===== src/rtl/laser_enable_sequencer.sv =====
// Laser power-enable / TA-shutdown safety sequencer: power-up, settle, TA release,
// armed operation, fault latching and the clear handshake back to idle.
module laser_enable_sequencer #(
  parameter int unsigned PWR_SETTLE_CYCLES    = 2500,
  parameter int unsigned PWR_TIMEOUT_CYCLES   = 250000,
  parameter int unsigned TA_DELAY_CYCLES      = 250,
  parameter int unsigned CLEAR_HOLDOFF_CYCLES = 25000,
  parameter int unsigned CNT_W                = 20
) (
  input  logic       clk,
  input  logic       rstn,
  input  logic       enable_req,
  input  logic       enable_error_check,
  input  logic       clear_req,
  input  logic       laser_ready,
  input  logic       pwr_good,
  input  logic       pulse_lower_fail,
  input  logic       pulse_upper_fail,
  input  logic       rate_lower_fail,
  input  logic       current_fail,
  output logic       laser_pwr_en,
  output logic       ta_shutdown,
  output logic       clear_fail,
  output logic       armed,
  output logic       fault_latched,
  output logic [4:0] fault_cause,
  output logic [2:0] seq_state
);

  typedef enum logic [2:0] {
    ST_IDLE     = 3'd0,
    ST_PWR_WAIT = 3'd1,
    ST_TA_DELAY = 3'd2,
    ST_ARMED    = 3'd3,
    ST_FAULT    = 3'd4,
    ST_CLEAR    = 3'd5
  } state_e;

  localparam logic [CNT_W-1:0] CNT_MAX     = '1;
  localparam logic [CNT_W-1:0] SETTLE_LAST = CNT_W'(PWR_SETTLE_CYCLES - 1);
  localparam logic [CNT_W-1:0] TMO_LAST    = CNT_W'(PWR_TIMEOUT_CYCLES - 1);
  localparam logic [CNT_W-1:0] TA_LAST     = CNT_W'(TA_DELAY_CYCLES - 1);
  localparam logic [CNT_W-1:0] HOLD_LAST   = CNT_W'(CLEAR_HOLDOFF_CYCLES - 1);

  state_e           state_q, state_d;
  logic [CNT_W-1:0] cnt_q, cnt_d, cnt_inc;
  logic [CNT_W-1:0] tmo_q, tmo_d, tmo_inc;
  logic [1:0]       sync_q;
  logic [4:0]       cause_q, cause_d;
  logic             pwr_en_q, pwr_en_d;
  logic             clear_fail_q, clear_fail_d;
  logic             armed_q, armed_d;
  logic             fault_latched_q, fault_latched_d;
  logic             pwr_good_s;
  logic             pf, rf;
  logic [4:0]       live_c;

  assign pwr_good_s = sync_q[1];
  assign pf         = enable_error_check & (pulse_lower_fail | pulse_upper_fail);
  assign rf         = enable_error_check & rate_lower_fail;
  // {pwr_timeout, pwr_lost, current, rate, pulse} as seen in the current cycle
  assign live_c     = {1'b0, ~pwr_good_s, current_fail, rf, pf};

  // Saturating increments: counters stick at all-ones instead of wrapping.
  assign cnt_inc = (cnt_q == CNT_MAX) ? cnt_q : cnt_q + CNT_W'(1);
  assign tmo_inc = (tmo_q == CNT_MAX) ? tmo_q : tmo_q + CNT_W'(1);

  // Next-state, counter and sticky-cause logic.
  always_comb begin
    state_d = state_q;
    cause_d = cause_q;
    cnt_d   = cnt_inc;
    tmo_d   = tmo_inc;

    unique case (state_q)
      ST_IDLE: begin
        cnt_d = '0;
        tmo_d = '0;
        if (enable_req && laser_ready) state_d = ST_PWR_WAIT;
      end
      ST_PWR_WAIT: begin
        cnt_d = pwr_good_s ? cnt_inc : '0;
        if (tmo_q == TMO_LAST) begin
          state_d    = ST_FAULT;
          cause_d[4] = 1'b1;
        end else if (!enable_req) begin
          state_d = ST_IDLE;
        end else if (pwr_good_s && (cnt_q == SETTLE_LAST)) begin
          state_d = ST_TA_DELAY;
        end
      end
      ST_TA_DELAY: begin
        if (!pwr_good_s || current_fail) begin
          state_d = ST_FAULT;
          cause_d = cause_q | (live_c & 5'b01100);
        end else if (!enable_req) begin
          state_d = ST_IDLE;
        end else if (cnt_q == TA_LAST) begin
          state_d = ST_ARMED;
        end
      end
      ST_ARMED: begin
        if (|live_c) begin
          state_d = ST_FAULT;
          cause_d = cause_q | live_c;
        end else if (!enable_req) begin
          state_d = ST_IDLE;
        end
      end
      ST_FAULT: begin
        // Supply loss is expected once power is removed, so only limit faults accumulate.
        cause_d = cause_q | (live_c & 5'b00111);
        if (clear_req && !enable_req) state_d = ST_CLEAR;
      end
      ST_CLEAR: begin
        if (cnt_q == HOLD_LAST) begin
          if (!pf && !rf && !current_fail && pwr_good_s) begin
            state_d = ST_IDLE;
            cause_d = '0;
          end else begin
            state_d = ST_FAULT;
          end
        end
      end
      default: state_d = ST_FAULT;
    endcase

    if (state_d != state_q) begin
      cnt_d = '0;
      tmo_d = '0;
    end

    pwr_en_d        = (state_q == ST_PWR_WAIT) || (state_q == ST_TA_DELAY) ||
                      (state_q == ST_ARMED);
    clear_fail_d    = (state_d == ST_CLEAR) && (state_q != ST_CLEAR);
    armed_d         = (state_d == ST_ARMED);
    fault_latched_d = (state_d == ST_FAULT) || (state_d == ST_CLEAR);
  end

  always_ff @(posedge clk or negedge rstn) begin
    if (!rstn) begin
      state_q         <= ST_IDLE;
      cnt_q           <= '0;
      tmo_q           <= '0;
      sync_q          <= '0;
      cause_q         <= '0;
      pwr_en_q        <= 1'b0;
      clear_fail_q    <= 1'b0;
      armed_q         <= 1'b0;
      fault_latched_q <= 1'b0;
    end else begin
      state_q         <= state_d;
      cnt_q           <= cnt_d;
      tmo_q           <= tmo_d;
      sync_q          <= {sync_q[0], pwr_good};
      cause_q         <= cause_d;
      pwr_en_q        <= pwr_en_d;
      clear_fail_q    <= clear_fail_d;
      armed_q         <= armed_d;
      fault_latched_q <= fault_latched_d;
    end
  end

  // Shutdown bypasses the register so a fault kills the TA in the cycle it appears.
  assign ta_shutdown   = (state_q != ST_ARMED) | pf | rf | current_fail;
  assign laser_pwr_en  = pwr_en_q;
  assign clear_fail    = clear_fail_q;
  assign armed         = armed_q;
  assign fault_latched = fault_latched_q;
  assign fault_cause   = cause_q;
  assign seq_state     = state_q;

endmodule


===== config.mk =====
export PLATFORM = ihp-sg13g2
export DESIGN_NAME = laser_enable_sequencer
export DESIGN_NICKNAME = d
export VERILOG_FILES = /design/src/rtl/laser_enable_sequencer.sv
export SDC_FILE = /design/constraint.sdc
export NUM_CORES = 1
export LEC_CHECK = 0
export ABC_AREA = 1
export BUFFER_PORTS_ARGS = -buffer_cell sg13g2_buf_2
export CAP_MARGIN = 10
export CORE_ASPECT_RATIO = 1.4
export CORE_MARGIN = 18
export CORE_UTILIZATION = 40
export CTS_CLUSTER_DIAMETER = 50
export DETAILED_ROUTE_END_ITERATION = 16
export SKIP_LAST_GASP = 1
export SLEW_MARGIN = 20
export SYNTH_ARGS = -nofsm -noshare
export SYNTH_HDL_FRONTEND = slang
export SYNTH_SLANG_ARGS = --single-unit

===== constraint.sdc =====
create_clock -name clk -period 1.6 [get_ports clk]
set_clock_uncertainty 0.1 [all_clocks]
set_input_delay 0.32 -clock clk [delete_from_list [all_inputs] [get_ports clk]]
set_output_delay 0.32 -clock clk [all_outputs]
set_load 0.05 [all_outputs]

==> metrics.txt <==
status=finished, final reports clean; Sw Share=0.283; die span in x=between 100 and 150 um; Gate power share=0.352; Synth Register Bits=53; Overflow after GRT=0; Ant. Diodes=0; Worst Path Buf+Inv=3; PD cells=575 nW/um^2; Via density=5.36; PortBufs=23; global-route usage over all layers=0.0576; area of the multi-input gates=around 2700 um^2; worst-case clock buffer depth=2; CP endpoint kind=register; Fmax=637 MHz; max-cap viol count=0; top cell type's share of synthesized area=0.474; fin crit period=1.57 ns; Crit. path cell count=14; detailed-route via count=2903; Initial Util=0.409; core area=13400 um^2; initial drt markers=between 100 and 150; setup violators final=0; Slew headroom=0.898; crit-path leading delay family=simple AND/OR/NAND/NOR gates; Syn Area/Cell=14.1 um^2; Final Wtd Congestion=around 0.45; path depth of the worst reg2reg path=14; First-pass DRT Iterations=4; Die Span Y=approximately 170 um; FF/Latch Area=around 2600 um^2; sequential area share after synthesis=0.474; leak pwr=about 430 nW; worst min path class=in2reg; Switch Pwr=approximately 1.1 mW; final std cells w/o fill=542; CTS H-tree depth=3; Ys Warns=1; CP Class=reg2reg; Slowest-stage cell, CP=dfrbpq_1; Unique masters post-synth=25; internal power=just under 3 mW; fillers=785; Design Area, Final=roughly 7000 um^2; CP Cell Sequence=inv_2 > nor2_2 > nand2_2 > nor2_1 > nand3_1 > nand2_2 > nand2_2 > a21oi_2 > nand3_1 > nor2b_2 > buf_2 > buf_8 > nand2_1 > nand2_2; # Taps=0; Hold Buf Count CTS=0; CTS Buf Count=9; Cells after DPL=around 480; Area after DPL=6210 um^2; die area=23500 um^2; clock power share=0.133; CP Data Arrival Time=1.59 ns; io pins=24; worst vdd ir=between 5 and 6 mV; Hold Path Stages=1; Reg clk slew, reported paths=around 0.05 ns; drc violations=0; CTS Sinks=53; first-pass GRT wire length=approximately 16000 um; Util after Layout=0.525; latest clock arrival within the worst-skew pair=roughly 0.24 ns; initial antenna violation count=0; most frequent cell on the critical path=nand2_2; vias in the first global route=2742; sequential share of power=0.515; final WL=around 10000 um; CTS tree=done; max-fanout violation count=0; Root Driver=buf_4; unrepaired setup endpoints after global routing=true; Worst Tran Pin Value=roughly 0.26 ns; Detail Route Antenna Nets=0; DP HPWL=approximately 7300 um; leading area contributor after synthesis=dfrbpq_1; synthesized area=roughly 5500 um^2; post-DR wirelength/cell=18.6 um; Net Count, Synth=400; Layout area overhead=28.3%; Fin. Hold Viols=0; final slew viol count=0; share of cells above drive strength 1=0.262; CP startpoint kind=register; synth top area cells=dfrbpq_1, nand2_1, nor2_1; Period Utilization, post-route=0.981; cells after synthesis=just under 400; critical path required time=about 1.6 ns; setup TNS=0 ns; CP Max Fanout=4; slowest stage delay, CP=approximately 0.20 ns; # rows=36; final-stage net count=roughly 550; pin count of the biggest net entering global routing=9
[cell usage after synthesis, drive strengths merged]
cell	number
xor2	4
nor3	19
nor2	47
xnor2	19
inv	56
nor4	1
a22oi	1
nand2b	4
nor2b	7
dfrbpq	53
and2	1
nand3	32
o21ai	9
buf	7
nand4	8
a21oi	31
nand2	89
nand3b	1
[worst register-to-register path, stage delays in order, from the launching register on]
cell,delay [ns]
dfrbpq_1,0.20
inv_2,0.04
nor2_2,0.09
nand2_2,0.06
nor2_1,0.06
nand3_1,0.14
nand2_2,0.06
nand2_2,0.05
a21oi_2,0.09
nand3_1,0.17
nor2b_2,0.13
buf_2,0.09
buf_8,0.08
nand2_1,0.04
nand2_2,0.05
[flip-flops by register name, summed over array words and instances (netlist names)]
name and flops:
clear_fail 1, fault_cause 5, armed 1, fault_latched 1, sync_q 2, laser_pwr_en 1
seq_state 2, tmo_q 20, cnt_q 20
[final cells by class]
class / instances / area share
Multi-Input combinational cell: 273 / 0.380
Sequential cell: 53 / 0.374
Timing Repair Buffer: 144 / 0.176
Inverter: 56 / 0.0441
Clock buffer: 13 / 0.0227
Clock inverter: 3 / 0.00232
[path summary, 6_finish.rpt]
path / startpoint / slack (ns) / to
worst min register to register: sync_q[0] / 0.11 / sync_q[1]
max in group asynchronous: rstn / 0.79 / cnt_q[11]
worst min-delay path: pwr_good / 0.07 / sync_q[0]
worst max-delay path: cnt_q[8] / 0.03 / tmo_q[10]
worst max register to register: cnt_q[8] / 0.03 / tmo_q[10]
min in group asynchronous: rstn / 0.22 / seq_state[0]
[per-stage QoR]
stage / setup slack, ns / hold slack (ns) / power, mW
after floorplan: 0.00945 / 0.0836 / 2.74
after global placement: -0.0446 / 0.0958 / 3.12
after detailed placement: -0.0922 / 0.100 / 3.14
after CTS: -0.00665 / 0.0520 / 3.70
after global routing: -0.108 / 0.0386 / 4.25
final: 0.0308 / 0.0682 / 4.05
[cell usage in the layout, fill, tap and decap left out, drive strengths merged]
master,instances
nand3b,1
nor4,1
nand3,32
nor2,47
inv,59
nand2,89
nor3,19
and2,1
xnor2,19
nor2b,7
buf,157
a21oi,31
nand4,8
o21ai,9
dfrbpq,53
nand2b,4
xor2,4
a22oi,1
[what timing repair did]
action,CTS,global route
resized for setup,4,72
endpoints found under the setup margin,26,43
setup buffers,4,42
pin swaps,2,33
[per-layer routing]
metal   vias to the layer above  global-route usage  wire length [um]
Metal1                     1585                   -                 -
Metal3                       51              0.0793              3690
Metal2                     1265               0.159              6050
Metal5                        -                   0                 8
Metal4                        2            0.000583               310
[cells by family after synthesis]
group                     count (synthesis)  synth area share
AOI/OAI and AO/OA                        41            0.0692
and+or+nand+nor                         209             0.322
DFF                                      53             0.474
xor gates and xnor gates                 23            0.0609
buffers and inverters                    63            0.0745
[power groups by stage]
stage	Sequential (mW)	Clock, mW	Combinational, mW
3_3_place_gp	2.10	0	1.02
2_1_floorplan	2.26	0	0.484
3_5_place_dp	2.10	0	1.04
5_1_grt	2.09	0.613	1.55
6_report	2.08	0.538	1.42
4_1_cts	2.07	0.560	1.07
(Power assumes the default switching activity.)
